The PDK used here is IHP SG13G2 with a modified .lib file: the timing, capacitance and power values were changed, while the .lef, .gds and wire RC files are unchanged. All results below are for the modified .lib, and differ from what the original PDK gives.

$ cat src/rtl/vga_timing_gen.sv
// ---------------------------------------------------------------------------
// vga_timing_gen
//
// Raster-scan generator for the VGA path. Produces the pixel coordinates
// (DrawX/DrawY), the active-high display enable (blank), the active-low
// hs/vs sync pulses (delayed SYNC_DELAY stages to line up with the
// renderers' registered RGB stage), and line/frame markers plus a wrapping
// completed-frame counter for game-logic timing.
//
// Optional feature macro: VGA_TIMING_PIXEL_CE_EN
//   When defined, adds input pix_ce. Counters, frame_count and the sync delay
//   line only advance on vga_clk edges with pix_ce=1; line_start/frame_start
//   are high for exactly one vga_clk cycle. When undefined, every edge is an
//   advance and the port does not exist.
//
// Ports:
//   vga_clk      in   pixel clock (only clock)
//   reset_n      in   synchronous, active-low reset
//   pix_ce       in   pixel clock enable (only with VGA_TIMING_PIXEL_CE_EN)
//   DrawX        out  horizontal position, 0..H_TOTAL-1
//   DrawY        out  vertical position, 0..V_TOTAL-1
//   blank        out  1 = visible pixel, 0 = blanking interval
//   hs           out  horizontal sync, active low, SYNC_DELAY stages late
//   vs           out  vertical sync, active low, SYNC_DELAY stages late
//   line_start   out  one-cycle pulse while DrawX==0
//   frame_start  out  one-cycle pulse while DrawX==0 and DrawY==0
//   frame_count  out  completed-frame counter, wraps at 256
// ---------------------------------------------------------------------------
module vga_timing_gen #(
  parameter int H_VISIBLE  = 640,
  parameter int H_FP       = 16,
  parameter int H_SYNC     = 96,
  parameter int H_BP       = 48,
  parameter int V_VISIBLE  = 480,
  parameter int V_FP       = 10,
  parameter int V_SYNC     = 2,
  parameter int V_BP       = 33,
  parameter int SYNC_DELAY = 1
) (
  input  logic       vga_clk,
  input  logic       reset_n,
`ifdef VGA_TIMING_PIXEL_CE_EN
  input  logic       pix_ce,
`endif
  output logic [9:0] DrawX,
  output logic [9:0] DrawY,
  output logic       blank,
  output logic       hs,
  output logic       vs,
  output logic       line_start,
  output logic       frame_start,
  output logic [7:0] frame_count
);

  localparam int H_TOTAL = H_VISIBLE + H_FP + H_SYNC + H_BP;
  localparam int V_TOTAL = V_VISIBLE + V_FP + V_SYNC + V_BP;

  // Bounds are held at 11 bits so a window ending exactly at 1024 still
  // compares correctly against a 10-bit counter.
  localparam logic [10:0] H_LAST   = 11'(H_TOTAL - 1);
  localparam logic [10:0] V_LAST   = 11'(V_TOTAL - 1);
  localparam logic [10:0] H_VIS_W  = 11'(H_VISIBLE);
  localparam logic [10:0] V_VIS_W  = 11'(V_VISIBLE);
  localparam logic [10:0] HS_START = 11'(H_VISIBLE + H_FP);
  localparam logic [10:0] HS_END   = 11'(H_VISIBLE + H_FP + H_SYNC);
  localparam logic [10:0] VS_START = 11'(V_VISIBLE + V_FP);
  localparam logic [10:0] VS_END   = 11'(V_VISIBLE + V_FP + V_SYNC);

  generate
    if (H_TOTAL > 1024 || V_TOTAL > 1024) begin : g_bad_totals
      $error("vga_timing_gen: H_TOTAL and V_TOTAL must both be <= 1024");
    end
    if (SYNC_DELAY < 0 || SYNC_DELAY > 3) begin : g_bad_delay
      $error("vga_timing_gen: SYNC_DELAY must be in 0..3");
    end
  endgenerate

  // Advance qualifier: every edge by default, pix_ce-gated when enabled.
  logic adv;
`ifdef VGA_TIMING_PIXEL_CE_EN
  assign adv = pix_ce;
`else
  assign adv = 1'b1;
`endif

  // running is cleared by reset. The first advance after release loads
  // (0,0) together with its decoded flags instead of stepping the counters,
  // so the first post-reset cycle presents pixel (0,0) as visible with both
  // start markers set.
  logic       running;
  logic [9:0] x_nxt;
  logic [9:0] y_nxt;
  logic       end_of_line;
  logic       end_of_frame;

  assign end_of_line  = ({1'b0, DrawX} == H_LAST);
  assign end_of_frame = end_of_line && ({1'b0, DrawY} == V_LAST);

  always_comb begin
    x_nxt = DrawX;
    y_nxt = DrawY;
    if (!running) begin
      x_nxt = '0;
      y_nxt = '0;
    end else if (end_of_line) begin
      x_nxt = '0;
      y_nxt = end_of_frame ? 10'd0 : DrawY + 10'd1;
    end else begin
      x_nxt = DrawX + 10'd1;
    end
  end

  // Flags are decoded from the next-state coordinates and registered with
  // them, so DrawX/DrawY/blank/line_start/frame_start agree in every cycle.
  always_ff @(posedge vga_clk) begin
    if (!reset_n) begin
      running     <= 1'b0;
      DrawX       <= '0;
      DrawY       <= '0;
      blank       <= 1'b0;
      line_start  <= 1'b0;
      frame_start <= 1'b0;
      frame_count <= '0;
    end else if (adv) begin
      running     <= 1'b1;
      DrawX       <= x_nxt;
      DrawY       <= y_nxt;
      blank       <= ({1'b0, x_nxt} < H_VIS_W) && ({1'b0, y_nxt} < V_VIS_W);
      line_start  <= (x_nxt == 10'd0);
      frame_start <= (x_nxt == 10'd0) && (y_nxt == 10'd0);
      if (running && end_of_frame) begin
        frame_count <= frame_count + 8'd1;
      end
    end else begin
      // Non-advance edge (pix_ce=0): markers drop so each pulse lasts one
      // vga_clk cycle; coordinates and blank hold.
      line_start  <= 1'b0;
      frame_start <= 1'b0;
    end
  end

  // Raw syncs decoded from the registered counters (active low).
  logic hsync_raw;
  logic vsync_raw;

  assign hsync_raw = !(({1'b0, DrawX} >= HS_START) && ({1'b0, DrawX} < HS_END));
  assign vsync_raw = !(({1'b0, DrawY} >= VS_START) && ({1'b0, DrawY} < VS_END));

  generate
    if (SYNC_DELAY == 0) begin : g_no_delay
      assign hs = hsync_raw;
      assign vs = vsync_raw;
    end else begin : g_delay
      logic [SYNC_DELAY-1:0] hs_pipe;
      logic [SYNC_DELAY-1:0] vs_pipe;

      // Reset fills every stage with the inactive level so a reset taken
      // inside a sync window cannot leak a runt pulse afterwards.
      always_ff @(posedge vga_clk) begin
        if (!reset_n) begin
          hs_pipe <= '1;
          vs_pipe <= '1;
        end else if (adv) begin
          hs_pipe[0] <= hsync_raw;
          vs_pipe[0] <= vsync_raw;
          for (int i = 1; i < SYNC_DELAY; i++) begin
            hs_pipe[i] <= hs_pipe[i-1];
            vs_pipe[i] <= vs_pipe[i-1];
          end
        end
      end

      assign hs = hs_pipe[SYNC_DELAY-1];
      assign vs = vs_pipe[SYNC_DELAY-1];
    end
  endgenerate

endmodule

$ cat config.mk
export PLATFORM = ihp-sg13g2
export DESIGN_NAME = vga_timing_gen
export DESIGN_NICKNAME = d
export VERILOG_FILES = /design/src/rtl/vga_timing_gen.sv
export SDC_FILE = /design/constraint.sdc
export NUM_CORES = 1
export LEC_CHECK = 0
export ABC_AREA = 1
export BUFFER_PORTS_ARGS = -buffer_cell sg13g2_buf_2
export CORE_UTILIZATION = 40
export DETAILED_ROUTE_END_ITERATION = 7
export LIB_FILES = /design/modified/sg13g2_stdcell_typ_1p20V_25C.lib
export PLACE_DENSITY = 0.57
export SYNTH_ARGS = -nofsm -noshare
export SYNTH_HDL_FRONTEND = slang
export SYNTH_SLANG_ARGS = --single-unit
$ cat constraint.sdc
create_clock -name vga_clk -period 2.8 [get_ports vga_clk]
set_input_delay 0.56 -clock vga_clk [delete_from_list [all_inputs] [get_ports vga_clk]]
set_output_delay 0.56 -clock vga_clk [all_outputs]
set_load 0.01 [all_outputs]
$ cat ihp-sg13g2_excerpts/config.mk
# Excerpt of ihp-sg13g2/config.mk
# The design's config.mk overrides what is set with ?=.
export DONT_USE_CELLS += \
sg13g2_lgcp_1 \
sg13g2_sighold \
sg13g2_slgcp_1 \
sg13g2_dfrbp_2
export MIN_ROUTING_LAYER    ?= Metal2
export MAX_ROUTING_LAYER    ?= Metal5
$ cat ihp-sg13g2_excerpts/tech.lef
# Excerpt of ihp-sg13g2/lef/sg13g2_tech.lef
LAYER Metal1
  TYPE ROUTING ;
  DIRECTION HORIZONTAL ;
  PITCH 0.42 ;
  WIDTH 0.16 ;
END Metal1
LAYER Metal2
  TYPE ROUTING ;
  DIRECTION VERTICAL ;
  PITCH 0.48 ;
  WIDTH 0.20 ;
END Metal2
LAYER Metal3
  TYPE ROUTING ;
  DIRECTION HORIZONTAL ;
  PITCH 0.42 ;
  WIDTH 0.20 ;
END Metal3
LAYER Metal4
  TYPE ROUTING ;
  DIRECTION VERTICAL ;
  PITCH 0.48 ;
  WIDTH 0.20 ;
END Metal4
LAYER Metal5
  TYPE ROUTING ;
  DIRECTION HORIZONTAL ;
  PITCH 0.42 ;
  WIDTH 0.20 ;
END Metal5
# Excerpt of ihp-sg13g2/lef/sg13g2_stdcell.lef
SITE CoreSite
  CLASS CORE ;
  SIZE 0.48 BY 3.78 ;
END CoreSite
$ cat ihp-sg13g2_excerpts/setRC.tcl
# Excerpt of ihp-sg13g2/setRC.tcl
# Resistance in kohm and capacitance in pF, per um of wire. Final timing uses extracted values instead.
set_layer_rc -layer Metal2 -resistance 2.53519E-03 -capacitance 1.69121E-04
set_layer_rc -layer Metal3 -resistance 1.54329E-03 -capacitance 1.82832E-04
set_layer_rc -layer Metal4 -resistance 6.31424E-04 -capacitance 1.66454E-04
set_layer_rc -layer Metal5 -resistance 6.84051E-04 -capacitance 8.57431E-05
set_wire_rc -signal -resistance 2.07259E-03 -capacitance 1.73072E-04
set_wire_rc -clock -resistance 2.48603E-03 -capacitance 1.44812E-04
$ cat ihp-sg13g2_excerpts/modified/cells.lib
/* modified .lib: these are not the original PDK's values */
/* Excerpt of the modified library that the flow read. It holds, for a selection of cell families,
   the type with the most instances after synthesis of run 1. Some cells of the worst setup path
   after layout of run 1 are included. Some of that path's arcs have their delay table, with only
   the index points near the path's slews and loads. Further tables are examples, with their first
   few index points only. Everything else is left out. */
/* /design/modified/sg13g2_stdcell_typ_1p20V_25C.lib (modified) */
library (sg13g2_stdcell_typ_1p20V_25C) {
  delay_model : table_lookup;
  capacitive_load_unit (1,pf);
  leakage_power_unit : "1pW";
  time_unit : "1ns";
  voltage_unit : "1V";
  input_threshold_pct_fall : 50;
  input_threshold_pct_rise : 50;
  nom_voltage : 1.2;
  output_threshold_pct_fall : 50;
  output_threshold_pct_rise : 50;
  slew_lower_threshold_pct_fall : 20;
  slew_lower_threshold_pct_rise : 20;
  slew_upper_threshold_pct_fall : 80;
  slew_upper_threshold_pct_rise : 80;
  power_lut_template (POWER_7x7ds1) {
    variable_1 : input_transition_time;
    variable_2 : total_output_net_capacitance;
  }
  lu_table_template (TIMING_DELAY_7x7ds1) {
    variable_1 : input_net_transition;
    variable_2 : total_output_net_capacitance;
  }
  power_lut_template (passive_POWER_7x1ds1) {
    variable_1 : input_transition_time;
  }
  cell (sg13g2_a21oi_1) {
    area : 9.072;
    cell_leakage_power : 143.096;
    pin (Y) {
      direction : "output";
      function : "!((A1*A2)+B1)";
      timing () {
        related_pin : "A1";
        timing_sense : negative_unate;
        timing_type : combinational;
        cell_rise (TIMING_DELAY_7x7ds1) {
          index_1 ("0.0186, 0.0966");
          index_2 ("0.001, 0.0234");
          values ( \
            "0.0295534, 0.112583", \
            "0.0457681, 0.133032" \
          );
        }
      }
    }
    pin (A1) {
      direction : "input";
      capacitance : 0.00253169;
      rise_capacitance : 0.00250817;
      fall_capacitance : 0.00255521;
    }
    pin (A2) {
      direction : "input";
      capacitance : 0.00256157;
      rise_capacitance : 0.00260049;
      fall_capacitance : 0.00252265;
    }
    pin (B1) {
      direction : "input";
      capacitance : 0.00241776;
      rise_capacitance : 0.00247699;
      fall_capacitance : 0.00235854;
    }
  }
  cell (sg13g2_and4_1) {
    area : 14.5152;
    cell_leakage_power : 241.535;
    pin (X) {
      direction : "output";
      function : "(A*B*C*D)";
      timing () {
        related_pin : "A";
        timing_sense : positive_unate;
        timing_type : combinational;
        cell_rise (TIMING_DELAY_7x7ds1) {
          index_1 ("0.0186, 0.0966");
          index_2 ("0.001, 0.0234");
          values ( \
            "0.112645, 0.194683", \
            "0.142421, 0.225139" \
          );
        }
      }
    }
    pin (A) {
      direction : "input";
      capacitance : 0.00227498;
      rise_capacitance : 0.00226214;
      fall_capacitance : 0.00228781;
    }
    pin (B) {
      direction : "input";
      capacitance : 0.00239596;
      rise_capacitance : 0.00242905;
      fall_capacitance : 0.00236286;
    }
    pin (C) {
      direction : "input";
      capacitance : 0.00239154;
      rise_capacitance : 0.00243357;
      fall_capacitance : 0.00234951;
    }
    pin (D) {
      direction : "input";
      capacitance : 0.00239918;
      rise_capacitance : 0.00245028;
      fall_capacitance : 0.00234808;
    }
  }
  cell (sg13g2_buf_1) {
    area : 7.2576;
    cell_leakage_power : 151.134;
    pin (X) {
      direction : "output";
      function : "A";
      timing () {
        related_pin : "A";
        timing_sense : positive_unate;
        timing_type : combinational;
        cell_rise (TIMING_DELAY_7x7ds1) {
          index_1 ("0.0186, 0.0966, 0.174");
          index_2 ("0.001, 0.0234, 0.039");
          values ( \
            "0.0298205, 0.069189, 0.0953346", \
            "0.0497846, 0.0895368, 0.115725", \
            "0.0622728, 0.102467, 0.128606" \
          );
        }
      }
    }
    pin (A) {
      direction : "input";
      capacitance : 0.00199178;
      rise_capacitance : 0.0020176;
      fall_capacitance : 0.00196596;
    }
  }
  cell (sg13g2_dfrbpq_1) {
    area : 48.9888;
    cell_leakage_power : 387.992;
    pin (Q) {
      direction : "output";
      function : "IQ";
      timing () {
        related_pin : "CLK";
        timing_sense : non_unate;
        timing_type : rising_edge;
        cell_rise (TIMING_DELAY_7x7ds1) {
          index_1 ("0.0186, 0.0966");
          index_2 ("0.001, 0.0234, 0.039");
          values ( \
            "0.142244, 0.201616, 0.241034", \
            "0.176434, 0.236329, 0.275852" \
          );
        }
      }
    }
    pin (CLK) {
      direction : "input";
      capacitance : 0.00335131;
      rise_capacitance : 0.00359291;
      fall_capacitance : 0.00306944;
      internal_power () {
        rise_power (passive_POWER_7x1ds1) {
          index_1 ("0.0186, 0.0966, 0.174");
          values ( \
            "0.0104945, 0.0101275, 0.0101526" \
          );
        }
      }
    }
    pin (D) {
      direction : "input";
      capacitance : 0.00171774;
      rise_capacitance : 0.00170553;
      fall_capacitance : 0.00172996;
    }
    pin (RESET_B) {
      direction : "input";
      capacitance : 0.00615486;
      rise_capacitance : 0.00616687;
      fall_capacitance : 0.00614484;
    }
    ff (IQ,IQN) {
      clear : "RESET_B'";
      clocked_on : "CLK";
      next_state : "D";
    }
  }
  cell (sg13g2_inv_1) {
    area : 5.4432;
    cell_leakage_power : 103.325;
    pin (Y) {
      direction : "output";
      function : "!(A)";
      timing () {
        related_pin : "A";
        timing_sense : negative_unate;
        timing_type : combinational;
        cell_rise (TIMING_DELAY_7x7ds1) {
          index_1 ("0.0186, 0.0966, 0.174");
          index_2 ("0.001, 0.0234");
          values ( \
            "0.0185082, 0.0764072", \
            "0.0358501, 0.114641", \
            "0.0445134, 0.144927" \
          );
        }
      }
      internal_power () {
        related_pin : "A";
        rise_power (POWER_7x7ds1) {
          index_1 ("0.0186, 0.0966");
          index_2 ("0.001, 0.0234, 0.039");
          values ( \
            "0.00156392, 0.00201111, 0.00200496", \
            "0.00156346, 0.00176218, 0.00184114" \
          );
        }
      }
    }
    pin (A) {
      direction : "input";
      capacitance : 0.00278143;
      rise_capacitance : 0.00283162;
      fall_capacitance : 0.00273124;
    }
  }
  cell (sg13g2_inv_2) {
    area : 7.2576;
    pin (Y) {
      direction : "output";
      function : "!(A)";
      timing () {
        related_pin : "A";
        timing_sense : negative_unate;
        timing_type : combinational;
        cell_rise (TIMING_DELAY_7x7ds1) {
          index_1 ("0.0186, 0.0966");
          index_2 ("0.001, 0.0468");
          values ( \
            "0.0160936, 0.0758719", \
            "0.0302971, 0.114044" \
          );
        }
      }
    }
    pin (A) {
      direction : "input";
      capacitance : 0.00550463;
      rise_capacitance : 0.00560311;
      fall_capacitance : 0.00540615;
    }
  }
  cell (sg13g2_nand2_1) {
    area : 7.2576;
    cell_leakage_power : 65.8089;
    pin (Y) {
      direction : "output";
      function : "!(A*B)";
      timing () {
        related_pin : "A";
        timing_sense : negative_unate;
        timing_type : combinational;
        cell_rise (TIMING_DELAY_7x7ds1) {
          index_1 ("0.0966, 0.174");
          index_2 ("0.001, 0.0234");
          values ( \
            "0.0270975, 0.0802981", \
            "0.0335912, 0.101251" \
          );
        }
      }
      timing () {
        related_pin : "B";
        timing_sense : negative_unate;
        timing_type : combinational;
        cell_fall (TIMING_DELAY_7x7ds1) {
          index_1 ("0.0186, 0.0966, 0.174, 0.3294");
          index_2 ("0.001, 0.0234");
          values ( \
            "0.0217378, 0.0794685", \
            "0.0370105, 0.102337", \
            "0.0458621, 0.121743", \
            "0.0572465, 0.153503" \
          );
        }
      }
      internal_power () {
        related_pin : "B";
        rise_power (POWER_7x7ds1) {
          index_1 ("0.0186, 0.0966");
          index_2 ("0.001, 0.0234");
          values ( \
            "0.00141943, 0.00152679", \
            "0.00130842, 0.00142773" \
          );
        }
      }
    }
    pin (A) {
      direction : "input";
      capacitance : 0.00334768;
      rise_capacitance : 0.00339606;
      fall_capacitance : 0.0032993;
    }
    pin (B) {
      direction : "input";
      capacitance : 0.00345462;
      rise_capacitance : 0.00359139;
      fall_capacitance : 0.00331783;
    }
  }
  cell (sg13g2_nor2_1) {
    area : 7.2576;
    cell_leakage_power : 82.0943;
    pin (Y) {
      direction : "output";
      function : "!(A+B)";
    }
    pin (A) {
      direction : "input";
      capacitance : 0.00310149;
      rise_capacitance : 0.00307242;
      fall_capacitance : 0.00313056;
    }
    pin (B) {
      direction : "input";
      capacitance : 0.00297744;
      rise_capacitance : 0.00305263;
      fall_capacitance : 0.00290225;
    }
  }
  cell (sg13g2_nor2_2) {
    area : 10.8864;
    pin (Y) {
      direction : "output";
      function : "!(A+B)";
      timing () {
        related_pin : "B";
        timing_sense : negative_unate;
        timing_type : combinational;
        cell_rise (TIMING_DELAY_7x7ds1) {
          index_1 ("0.0186, 0.0966, 0.174");
          index_2 ("0.001, 0.0234, 0.039");
          values ( \
            "0.0291972, 0.0933582, 0.136276", \
            "0.0484898, 0.125247, 0.169129", \
            "0.0584172, 0.151916, 0.199679" \
          );
        }
      }
    }
    pin (A) {
      direction : "input";
      capacitance : 0.00591939;
      rise_capacitance : 0.00587275;
      fall_capacitance : 0.00596602;
    }
    pin (B) {
      direction : "input";
      capacitance : 0.00571641;
      rise_capacitance : 0.00586614;
      fall_capacitance : 0.00556666;
    }
  }
  cell (sg13g2_o21ai_1) {
    area : 9.072;
    cell_leakage_power : 174.763;
    pin (Y) {
      direction : "output";
      function : "!((A1+A2)*B1)";
      timing () {
        related_pin : "A1";
        timing_sense : negative_unate;
        timing_type : combinational;
        cell_rise (TIMING_DELAY_7x7ds1) {
          index_1 ("0.0186, 0.0966");
          index_2 ("0.001, 0.0234");
          values ( \
            "0.0675099, 0.225863", \
            "0.0963018, 0.258592" \
          );
        }
      }
    }
    pin (A1) {
      direction : "input";
      capacitance : 0.00380985;
      rise_capacitance : 0.00391452;
      fall_capacitance : 0.00370518;
    }
    pin (A2) {
      direction : "input";
      capacitance : 0.00377488;
      rise_capacitance : 0.00398612;
      fall_capacitance : 0.00356364;
    }
    pin (B1) {
      direction : "input";
      capacitance : 0.00362688;
      rise_capacitance : 0.00372857;
      fall_capacitance : 0.00352519;
    }
  }
  cell (sg13g2_tiehi) {
    area : 7.2576;
    cell_leakage_power : 66.776;
    pin (L_HI) {
      direction : "output";
      function : "1";
    }
  }
  cell (sg13g2_xnor2_1) {
    area : 14.5152;
    cell_leakage_power : 276.569;
    pin (Y) {
      direction : "output";
      function : "!(A^B)";
      timing () {
        related_pin : "A";
        timing_sense : non_unate;
        timing_type : combinational;
        cell_rise (TIMING_DELAY_7x7ds1) {
          index_1 ("0.0186, 0.0966, 0.174");
          index_2 ("0.001, 0.0234, 0.039");
          values ( \
            "0.0446048, 0.15286, 0.226605", \
            "0.067189, 0.179238, 0.253281", \
            "0.0812187, 0.202021, 0.276703" \
          );
        }
      }
    }
    pin (A) {
      direction : "input";
      capacitance : 0.00713967;
      rise_capacitance : 0.00718182;
      fall_capacitance : 0.00709752;
    }
    pin (B) {
      direction : "input";
      capacitance : 0.00646215;
      rise_capacitance : 0.0064892;
      fall_capacitance : 0.0064351;
    }
  }
}
The following results are with the modified .lib, not the original.
=== Word-level counts from Yosys, hierarchy flattened ===
Cells that the tools add are included.

* $add $sub $neg: 3
* Order comparisons: 6
* Equal/unequal tests: 2
* Mux-type cells: 6
* Reductions and logical operators: 10

{| class="wikitable"
|+ Operator list
! cell !! number
|-
| 10-bit two-way mux || 5
|-
| 10-bit by 1-bit adder with 10-bit output (second input constant) || 2
|-
| 10-bit == test (second input constant) || 2
|-
| 10-bit zero test || 2
|-
| 10-bit less-than comparator (second input constant) || 2
|-
| 10-bit by 9-bit less-than comparator with 1-bit output (second input constant) || 2
|-
| 10-bit greater-or-equal comparator (second input constant) || 1
|-
| 10-bit by 9-bit greater-or-equal comparator with 1-bit output (second input constant) || 1
|-
| 8-bit by 1-bit adder with 8-bit output (second input constant) || 1
|-
| 1-bit logical AND || 6
|-
| 1-bit zero test || 2
|-
| 1-bit two-way mux || 1
|}

* Flip-flop bits (word level): 34
* Output and inout bits: 33
* Word-level logic and storage cells: 36

=== Depth between registers and ports, before layout ===
Gate-level depths: netlist of run 1.

* Word-level depth: 7
* Mapped depth: 15
* Gate-level depth less buffers: 15

=== Least setup slack after synthesis of run 1 ===
Ideal clock, no wire load.

* Kind: input-to-reg
* From: input port reset_n
* To: register frame_start
* Arrival time: 0.932 ns
* Required time: 2.693 ns
* Setup slack: 1.762 ns
* Stages on the path: 9
* Cells stage by stage: buf_1 inv_1 a21oi_1 nand3_1 a21oi_1 nand3_1 inv_1 nand2_1 nor2_2

{| class="wikitable"
|+ RTL lines
! element !! line !! text
|-
| start: declaration || 41 || <nowiki>input logic reset_n,</nowiki>
|-
| end signal: assignment || 130 || <nowiki>frame_start <= (x_nxt == 10'd0) && (y_nxt == 10'd0);</nowiki>
|-
| end: declaration || 51 || <nowiki>output logic frame_start,</nowiki>
|}

=== Final worst setup path of run 1 ===
* From: register DrawX[0]
* To: register blank

* Cells in the longest elaborated chain, start to end: 7

{| class="wikitable"
|+ RTL lines
! element !! line !! text
|-
| start: declaration || 45 || <nowiki>output logic [9:0] DrawX,</nowiki>
|-
| start signal: assignment || 126 || <nowiki>DrawX <= x_nxt;</nowiki>
|-
| parallel branches: the longest is 6 deep, another holds 10-bit by 1-bit adder with 10-bit output || - ||
|-
| 1-bit logical AND * || 128 || <nowiki>blank <= ({1'b0, x_nxt} < H_VIS_W) && ({1'b0, y_nxt} < V_VIS_W);</nowiki>
|-
| end signal: assignment || 128 ||
|-
| end: declaration || 47 || <nowiki>output logic blank,</nowiki>
|}

Every way passes the cells marked *.
A chain may end at the register's enable or synchronous reset.

=== The excerpt's cells in the synthesized netlist of run 1 ===
{| class="wikitable"
|+ Cells by type
! cell !! number !! total area (um^2)
|-
| nand2_1 || 52 || 377.4
|-
| inv_1 || 50 || 272.2
|-
| dfrbpq_1 || 34 || 1,665.6
|-
| a21oi_1 || 22 || 199.6
|-
| nor2_1 || 14 || 101.6
|-
| nor2_2 || 4 || 43.5
|-
| o21ai_1 || 4 || 36.3
|-
| buf_1 || 4 || 29.0
|-
| xnor2_1 || 3 || 43.5
|-
| inv_2 || 3 || 21.8
|-
| and4_1 || 1 || 14.5
|-
| tiehi || 1 || 7.3
|-
| other types (12) || 59 || 582.4
|-
| total || 251 || 3,394.7
|}

=== Cell delays on the worst setup path of the routed design of run 1 ===
With extracted wires. A load is pins plus wire; the timer also models wire resistance, so a delay can differ from the table's value at that load.

* Kind: reg-to-reg
* Launch clock arrival: 0.1206 ns

{| class="wikitable"
|+ Arcs
! cell !! arc !! edge in and out !! input wire delay (ns) !! input slew (ns) !! output load (pF) !! arc delay (ns) !! arrival at the output (ns)
|-
| dfrbpq_1 || CLK->Q || rise->rise || 0.0000 || 0.0251 || 0.0256 || 0.2099 || 0.3305
|-
| nand2_1 || B->Y || rise->fall || 0.0002 || 0.0997 || 0.0062 || 0.0525 || 0.3832
|-
| inv_2 || A->Y || fall->rise || 0.0000 || 0.0350 || 0.0132 || 0.0363 || 0.4196
|-
| nand4_1 || A->Y || rise->fall || 0.0001 || 0.0321 || 0.0176 || 0.1207 || 0.5404
|-
| nor2_2 || B->Y || fall->rise || 0.0003 || 0.1370 || 0.0272 || 0.1501 || 0.6907
|-
| nand4_1 || A->Y || rise->fall || 0.0002 || 0.1304 || 0.0156 || 0.1346 || 0.8255
|-
| nor2_2 || B->Y || fall->rise || 0.0002 || 0.1289 || 0.0137 || 0.0999 || 0.9256
|-
| nand4_1 || A->Y || rise->fall || 0.0003 || 0.0830 || 0.0166 || 0.1286 || 1.0545
|-
| nand2_1 || A->Y || fall->rise || 0.0001 || 0.1316 || 0.0040 || 0.0380 || 1.0926
|-
| nand2_1 || B->Y || rise->fall || 0.0000 || 0.0293 || 0.0134 || 0.0562 || 1.1488
|-
| a21oi_1 || A1->Y || fall->rise || 0.0002 || 0.0533 || 0.0059 || 0.0554 || 1.2044
|-
| nand2_1 || B->Y || rise->fall || 0.0001 || 0.0524 || 0.0044 || 0.0376 || 1.2422
|-
| inv_1 || A->Y || fall->rise || 0.0000 || 0.0244 || 0.0021 || 0.0226 || 1.2648
|}

* Arrival time: 1.2648 ns
* Required time: 2.8176 ns
* Setup slack: 1.5528 ns

The following results are with the modified .lib, not the original.
==> results of run 1 <==
==> metal layers <==
metal / track usage / vias up / routed length [µm]
Metal1: - / 946 / -
Metal2: 0.140 / 719 / 3130
Metal3: 0.0886 / 28 / 2790
Metal4: 0 / 4 / 119
Metal5: 0 / - / 6
==> state kept, by name (all words and copies together) (netlist names) <==
register,cells
DrawX,10
DrawY,10
blank,1
frame_count,8
frame_start,1
hs,1
line_start,1
running,1
vs,1
==> power by group through the flow <==
stage | clock (mW) | sequential [mW] | combinational, mW
after detailed placement | 0 | 0.632 | 0.0238
after global routing | 0.394 | 0.627 | 0.0280
after floorplan | 0 | 0.631 | 0.0166
after CTS | 0.371 | 0.627 | 0.0238
after global placement | 0 | 0.632 | 0.0239
final | 0.361 | 0.627 | 0.0241
==> cell families (layout without fill, tap and decap cells) <==
family	Yosys count	after routing	synth area share
AO/OA/AOI/OAI	26	26	0.0695
XOR/XNOR	4	4	0.0171
buffers and inverters	58	106	0.0983
flip-flops	34	34	0.491
other	1	34	0.00214
AND/OR/NAND/NOR	128	128	0.322
==> cells in the mapped netlist, drive strengths merged <==
cell type,count,area [µm²]
xnor2,3,43.5
nand2b,8,72.6
and4,1,14.5
a21oi,22,200
nand2,53,388
buf,4,29.0
nor2,18,145
nor4,3,32.7
and2,1,9.07
nand4,12,131
tiehi,1,7.26
nand3,24,218
inv,54,305
nor2b,3,34.5
o21ai,4,36.3
dfrbpq,34,1670
nor3,4,36.3
nand3b,1,12.7
xor2,1,14.5
==> worst max-delay path: cells and delay by family, from the launching register on <==
kind | cells | cell delay, ps
and+or+nand+nor | 9 | 820
AOI/OAI and AO/OA | 1 | 60
buffers and inverters | 2 | 60
DFF | 1 | 210
==> final cells by class <==
type	count	share of cell area
inverter	54	0.0734
timing repair buffer	37	0.0795
tie	34	0.0594
multi-input combinational	158	0.334
sequential	34	0.401
clock buffer	15	0.0524
==> worst paths after layout <==
check / to / cells after the start / from
worst max-delay path: blank / 12 / DrawX[0]
worst min-delay path: frame_count[7] / 2 / frame_count[7]
worst min register to register: frame_count[7] / 2 / frame_count[7]
worst max register to register: blank / 12 / DrawX[0]
==> per-stage QoR <==
step | util | hold slack [ps] | setup WS, ps | std cells | total power [mW]
3_3_place_gp | 0.473 | 269 | 1580 | 317 | 0.656
3_5_place_dp | 0.473 | 263 | 1590 | 317 | 0.656
6_report | 0.499 | 271 | 1550 | 332 | 1.01
2_1_floorplan | - | 267 | 1760 | 284 | 0.648
5_1_grt | 0.499 | 278 | 1450 | 332 | 1.05
4_1_cts | 0.499 | 271 | 1570 | 332 | 1.02
==> impl_metrics.json, run 1 <==
{
  "diodes": 0,
  "multi_input_area_um2": 1390,
  "clock.fmax_mhz": 802,
  "h-tree-depth": 3,
  "cts.sinks": 34,
  "drv_cap": 0,
  "avgSynthCellArea_um2": 13.5,
  "synthDistinctLibCells": 24,
  "crit_chain": "nand2_1, inv_2, nand4_1, nor2_2, nand4_1, nor2_2, nand4_1, nand2_1, nand2_1, a21oi_1, nand2_1, inv_1",
  "setup_viol_count_final": 0,
  "cts_tree": "built",
  "setup-tns-final_ps": 0,
  "drtPass1Iterations": 4,
  "syn_area_um2": 3390,
  "swShare": 0.149,
  "tap_cells": 0,
  "place.gp.congestion": 0.467,
  "max_stage_delay_ps": 210,
  "final-seq-area_um2": 1670,
  "hpwl_mm": 4.73,
  "cts_made_buffers": 9,
  "cp.arrival_ps": 1260,
  "cts_resized": 0,
  "yosysWarnings": 1,
  "track_usage": 0.0556,
  "drc": 0,
  "layout-drive-gt1-share": 0.181,
  "core_um2": 8320,
  "slowest_stage": "dfrbpq_1",
  "clockBufferDepth": 2,
  "synth_sequential_area_ratio": 0.491,
  "tightest_slew_ps": 211,
  "antenna_left": 0,
  "p_clk_frac": 0.356,
  "wl_mm": 6.04,
  "fillers": 522,
  "path_clk_slew_ps": 30,
  "ir_drop_mv": 1.87,
  "die-area_um2": 16200,
  "cp-end-kind": "register",
  "drt_iter0_drc": 103,
  "wl_per_cell_um": 18.2,
  "drv_fanout": 0,
  "p_comb_frac": 0.024,
  "num_io_pins": 35,
  "crit_path_frequent_cell": "nand2_1",
  "vias_per_cell": 5.11,
  "p_int_mw": 0.861,
  "switchingPower_mw": 0.151,
  "final_common_cell": "nand2_1",
  "grt_antenna_before_repair": 0,
  "min_period_over_period": 0.445,
  "grt_pass1_vias": 1756,
  "start_kind": "register",
  "layout_common_cells": "nand2_1, inv_1, dfrbpq_1, tiehi, buf_2",
  "regToRegSetupSlack_ps": 1550,
  "relSlewSlack": 0.916,
  "initial_core_util": 0.408,
  "cts-root-buf": "buf_4",
  "dieWidth_um": 127,
  "hold_buffers": 0,
  "place_area_um2": 3940,
  "finalNetCount": 330,
  "ys_ff_latch": 34,
  "pwr-share-seq": 0.620,
  "power_density_nw_per_um2": 244,
  "cts_setup_buffers": 0,
  "status": "finished clean",
  "grt_pass1_wl_mm": 10.0,
  "die_h_um": 127,
  "rsz0062_at_grt": "false",
  "p_leak_nw": 307,
  "syn_inst": 251,
  "period_minus_slack_ps": 1250,
  "worstSetupPathType": "register to register",
  "port_buffers": 34,
  "num_vias": 1697,
  "finalHoldViolations": 0,
  "hold_class": "register to register",
  "cp_max_fo": 6,
  "rows": 24,
  "fin_skew_ps": 3.77,
  "grt_max_degree": 9,
  "cp.required_ps": 2820,
  "syn2layout_area_growth_pct": 22.3,
  "clock_latency_ps": 120,
  "final_area_um2": 4150,
  "drv_slew": 0,
  "gr-total-overflow": 0
}
Note: power is estimated with default switching activity, not from simulation.
==> run 2: changes to the inputs <==
--- a/config.mk
+++ b/config.mk
@@ -10,7 +10,7 @@
 export CORE_UTILIZATION = 40
 export DETAILED_ROUTE_END_ITERATION = 7
 export LIB_FILES = /design/modified/sg13g2_stdcell_typ_1p20V_25C.lib
-export PLACE_DENSITY = 0.57
+export PLACE_DENSITY = 0.59
 export SYNTH_ARGS = -nofsm -noshare
 export SYNTH_HDL_FRONTEND = slang
 export SYNTH_SLANG_ARGS = --single-unit
==> constraint.sdc (replaced) <==
create_clock -name vga_clk -period 1.1 [get_ports vga_clk]
set_input_delay 0.22 -clock vga_clk [delete_from_list [all_inputs] [get_ports vga_clk]]
set_output_delay 0.22 -clock vga_clk [all_outputs]
set_load 0.01 [all_outputs]
The following results are with the modified .lib, not the original.
==> impl_metrics.json, run 2 (synthesis gave the netlist of run 1 again) <==
{
  "wl_per_cell_um": 17.6,
  "rows": 24,
  "setup_slack_ps": 95.5,
  "grt_max_degree": 9,
  "reg_top3": "DrawX (10), DrawY (10), frame_count (8)",
  "hpwl_mm": 5.09,
  "grt_antenna_before_repair": 0,
  "cp.required_ps": 1120,
  "setup_viol_count_final": 0,
  "cts.sinks": 34,
  "drtPass1Iterations": 4,
  "cts_tree": "built",
  "worstSetupPathType": "register to register",
  "period_minus_slack_ps": 1000,
  "clockBufferDepth": 2,
  "die_h_um": 127,
  "num_vias": 1797,
  "dieWidth_um": 127,
  "clock_latency_ps": 130,
  "fin_cells": 364,
  "post-place-ws_ps": 23.6,
  "layout-drive-gt1-share": 0.192,
  "diodes": 0,
  "drv_cap": 0,
  "track_usage": 0.0580,
  "status": "finished clean",
  "gr-total-overflow": 0,
  "place.gp.congestion": 0.464,
  "grt_pass1_vias": 1801,
  "drv_fanout": 0,
  "num_io_pins": 35,
  "drv_slew": 0,
  "final_common_cell": "nand2_1",
  "h-tree-depth": 3,
  "drc": 0,
  "vias_per_cell": 4.94,
  "p_leak_nw": 290,
  "cp.arrival_ps": 1020,
  "initial_core_util": 0.408,
  "finalNetCount": 362,
  "clock.fmax_mhz": 996,
  "cts-root-buf": "buf_4",
  "syn2layout_area_growth_pct": 30.3,
  "drt_iter0_drc": 93,
  "layout_common_cells": "nand2_1, inv_1, buf_2",
  "core_um2": 8320,
  "fin_skew_ps": 4.71,
  "cts_made_buffers": 9,
  "cp-end-kind": "register",
  "grt_pass1_wl_mm": 10.3,
  "start_kind": "register",
  "hold_class": "input pin to register",
  "tap_cells": 0,
  "min_period_over_period": 0.913,
  "relSlewSlack": 0.942,
  "rsz0062_at_grt": "true",
  "hold_buffers": 0,
  "antenna_left": 0,
  "tightest_slew_ps": 144,
  "port_buffers": 34,
  "wl_mm": 6.41,
  "power_density_nw_per_um2": 586,
  "cp_max_fo": 5,
  "ir_drop_mv": 8.97,
  "place_inst": 344,
  "die-area_um2": 16200,
  "finalHoldViolations": 0,
  "path_clk_slew_ps": 30
}
run 2: cell type report:
cell class / count / area [µm²]
clock buffers: 15 / 218
fillers: 526 / 3900
inverters: 54 / 305
multi-input cells: 158 / 1410
flip-flops and latches: 34 / 1670
tie cells: 34 / 247
repair buffers: 69 / 572
run 2: critical path, cell delays in order, from the launching register on:
cell and delay (ps):
dfrbpq_2 180, nand2_1 40, inv_2 40, nand4_1 80, nor2_2 90, nand4_1 110
nor2_2 80, nand3_1 70, nand2_1 40, nand3_1 50, inv_1 40, nand2_1 40
nor2_2 40
run 2: per-layer routing:
layer | GRT usage | wire, µm | vias to the layer above | part of all wire
Metal3 | 0.0904 | 2860 | 23 | 0.45
Metal5 | 0 | 0 | - | 0
Metal4 | 0 | 94 | 0 | 0.015
Metal1 | - | - | 1009 | -
Metal2 | 0.149 | 3450 | 765 | 0.54
run 2: metrics by stage:
stage / area [µm²] / TNS, ps / hold slack (ps) / util / power (mW)
4_1_cts: 4350 / 0 / 213 / 0.523 / 2.62
3_5_place_dp: 4130 / 0 / 262 / 0.497 / 1.67
5_1_grt: 4420 / -10.1 / 210 / 0.532 / 2.68
6_report: 4420 / 0 / 218 / 0.532 / 2.59
2_1_floorplan: 3630 / 0 / 249 / - / 1.65
3_3_place_gp: 4130 / 0 / 257 / 0.497 / 1.67
run 2: path summary, 6_finish.rpt:
kind         cells past startpoint             end  slack [ps]      startpoint
max reg2reg                     12     frame_start         100        DrawX[1]
min                              3        DrawY[1]         220         reset_n
max                             12     frame_start         100        DrawX[1]
min reg2reg                      2  frame_count[7]         270  frame_count[7]
run 2: what timing repair did:
action / CTS / global route
setup buffers: 0 / 5
setup endpoints to repair: 0 / 8
gates resized for setup: 0 / 8
endpoints found under the hold margin: 0 / 0
run 2: power breakdown:
| group | internal, mW | switching (mW) | total (mW) |
|---|---|---|---|
| registers | 1.59 | 0.00295 | 1.59 |
| clock network | 0.587 | 0.341 | 0.928 |
| logic | 0.0179 | 0.0532 | 0.0712 |
==> run 3: changes to the inputs <==
--- a/config.mk
+++ b/config.mk
@@ -5,12 +5,12 @@
 export SDC_FILE = /design/constraint.sdc
 export NUM_CORES = 1
 export LEC_CHECK = 0
-export ABC_AREA = 1
 export BUFFER_PORTS_ARGS = -buffer_cell sg13g2_buf_2
-export CORE_UTILIZATION = 40
+export CORE_UTILIZATION = 26
 export DETAILED_ROUTE_END_ITERATION = 7
 export LIB_FILES = /design/modified/sg13g2_stdcell_typ_1p20V_25C.lib
-export PLACE_DENSITY = 0.59
+export PLACE_DENSITY = 0.41
+export SETUP_SLACK_MARGIN = 0.1
 export SYNTH_ARGS = -nofsm -noshare
 export SYNTH_HDL_FRONTEND = slang
 export SYNTH_SLANG_ARGS = --single-unit
The following results are with the modified .lib, not the original.
==> impl_metrics.json, run 3 <==
{
  "cts.sinks": 34,
  "num_vias": 1628,
  "clock.fmax_mhz": 982,
  "die_h_um": 146,
  "worstRegToRegCells": 9,
  "finalNetCount": 323,
  "post-route-util": 0.382,
  "min_delay_path_depth": 2,
  "synth_ff_type": "dfrbpq_1",
  "track_usage": 0.0457,
  "hold_path_end": "running",
  "cp.arrival_ps": 1040,
  "setup_viol_count_final": 0,
  "p_leak_nw": 531,
  "rsz0062_at_grt": "true",
  "yosysTopAreaCellShare": 0.520,
  "relSlewSlack": 0.940,
  "place.gp.congestion": 0.501,
  "status": "finished clean",
  "gr-total-overflow": 0,
  "cp.required_ps": 1120,
  "cp_max_fo": 3,
  "r2r-start": "DrawX[7]",
  "rows": 28,
  "synthDistinctLibCells": 30,
  "whs_ps": 244,
  "drtPass1Iterations": 4,
  "h-tree-depth": 3,
  "num_io_pins": 35,
  "cts_made_buffers": 9,
  "port_buffers": 34,
  "ys_ff_latch": 34,
  "finalHoldViolations": 0,
  "layout-drive-gt1-share": 0.261,
  "synth_top_area_cell": "dfrbpq_1",
  "antenna_left": 0,
  "wl_mm": 6.81,
  "vias_per_cell": 4.99,
  "syn_area_um2": 3200,
  "hold_buffers": 0,
  "min_period_over_period": 0.926,
  "hpwl_mm": 4.99,
  "hp-start": "reset_n",
  "yosysWarnings": 1,
  "avgSynthCellArea_um2": 17.0,
  "initial_core_util": 0.274,
  "syn_inst": 188,
  "drv_cap": 0,
  "clock_latency_ps": 130,
  "drv_fanout": 0,
  "post-place-ws_ps": 3.81,
  "period_minus_slack_ps": 1020,
  "setup_slack_ps": 81.8,
  "r2r_end": "frame_start",
  "setup-tns-final_ps": 0,
  "path_clk_slew_ps": 30,
  "reg_top3": "DrawX (10), DrawY (10), frame_count (8)",
  "power_density_nw_per_um2": 584,
  "final_common_cell": "buf_1",
  "grt_pass1_wl_mm": 10.5,
  "hold_class": "input pin to register",
  "core_um2": 11700,
  "grt_max_degree": 9,
  "clockBufferDepth": 2,
  "dieWidth_um": 146,
  "grt_pass1_vias": 1676,
  "worstSetupPathType": "register to register",
  "ys_top_cells_by_count": "dfrbpq_1, nor2_1, nand2_1, xnor2_1, xor2_1",
  "diodes": 0,
  "drc": 0,
  "start_kind": "register",
  "drv_slew": 0,
  "layout_common_cells": "buf_1, buf_2, tiehi",
  "ir_drop_mv": 5.62,
  "regToRegSetupSlack_ps": 80,
  "wl_per_cell_um": 20.9,
  "cp-end-kind": "register",
  "tightest_slew_ps": 151,
  "grt_antenna_before_repair": 0,
  "cts-root-buf": "buf_4",
  "ys_top_cells_by_area": "dfrbpq_1, nor2_1, xnor2_1",
  "tap_cells": 0,
  "cts_tree": "built",
  "syn2layout_area_growth_pct": 39.6,
  "synth_sequential_area_ratio": 0.520,
  "fin_skew_ps": 3.62,
  "drt_iter0_drc": 97,
  "die-area_um2": 21300
}
## run 3: worst max-delay path: stages (launching register included)
cell,delay [ps]
dfrbpq_2,160
or2_1,90
buf_2,50
buf_1,40
buf_1,50
nor4_1,150
or4_1,130
nand2_1,30
a21oi_1,60
and4_1,150
## run 3: stage by stage
step                      area [µm²]  power [mW]  instances
after detailed placement        3910        1.66        277
after global routing            4470        2.71        326
after CTS                       4320        2.64        313
final                           4470        2.61        326
after floorplan                 3480        1.64        221
after global placement          3910        1.67        277
## run 3: final cells by class
type                    count  area (µm²)
fillers                   776        7220
repair buffers             98         833
tie cells                  34         247
clock buffers              16         225
multi-input cells         139        1460
flip-flops and latches     34        1680
inverters                   5        27.2
## run 3: logic make-up after synthesis
kind of cell    synth area share
simple gates               0.297
flops                      0.520
xor+xnor                  0.0952
buf+inv                   0.0351
compound gates            0.0385
mux                       0.0113
other cells              0.00227
## run 3: worst max-delay path by stage
stage / slack, ps / cells past startpoint / startpoint / endpoint
6_report: 80 / 9 / DrawX[7] / frame_start
4_1_cts: 70 / 10 / DrawX[8] / frame_count[7]
3_5_place_dp: 4 / 8 / DrawX[3] / frame_count[7]
5_1_grt: -9 / 9 / DrawX[7] / frame_start
2_1_floorplan: -80 / 8 / DrawX[7] / frame_start
3_3_place_gp: 30 / 8 / DrawX[4] / frame_count[6]
## run 3: what timing repair did
item,in CTS,in global routing
endpoints found under the hold margin,0,0
resized for setup,9,10
pin swaps,12,8
endpoints found under the setup margin,11,16
setup buffers,20,13
## run 3: metal layers
metal	up-vias	wire length [µm]	GRT usage
Metal5	-	0	0
Metal4	0	210	0
Metal3	43	3150	0.0753
Metal2	688	3450	0.112
Metal1	897	-	-
## run 3: where the power goes
part | switching (mW) | internal (mW)
Combinational | 0.0443 | 0.0174
Sequential | 0.00208 | 1.59
Clock | 0.353 | 0.599
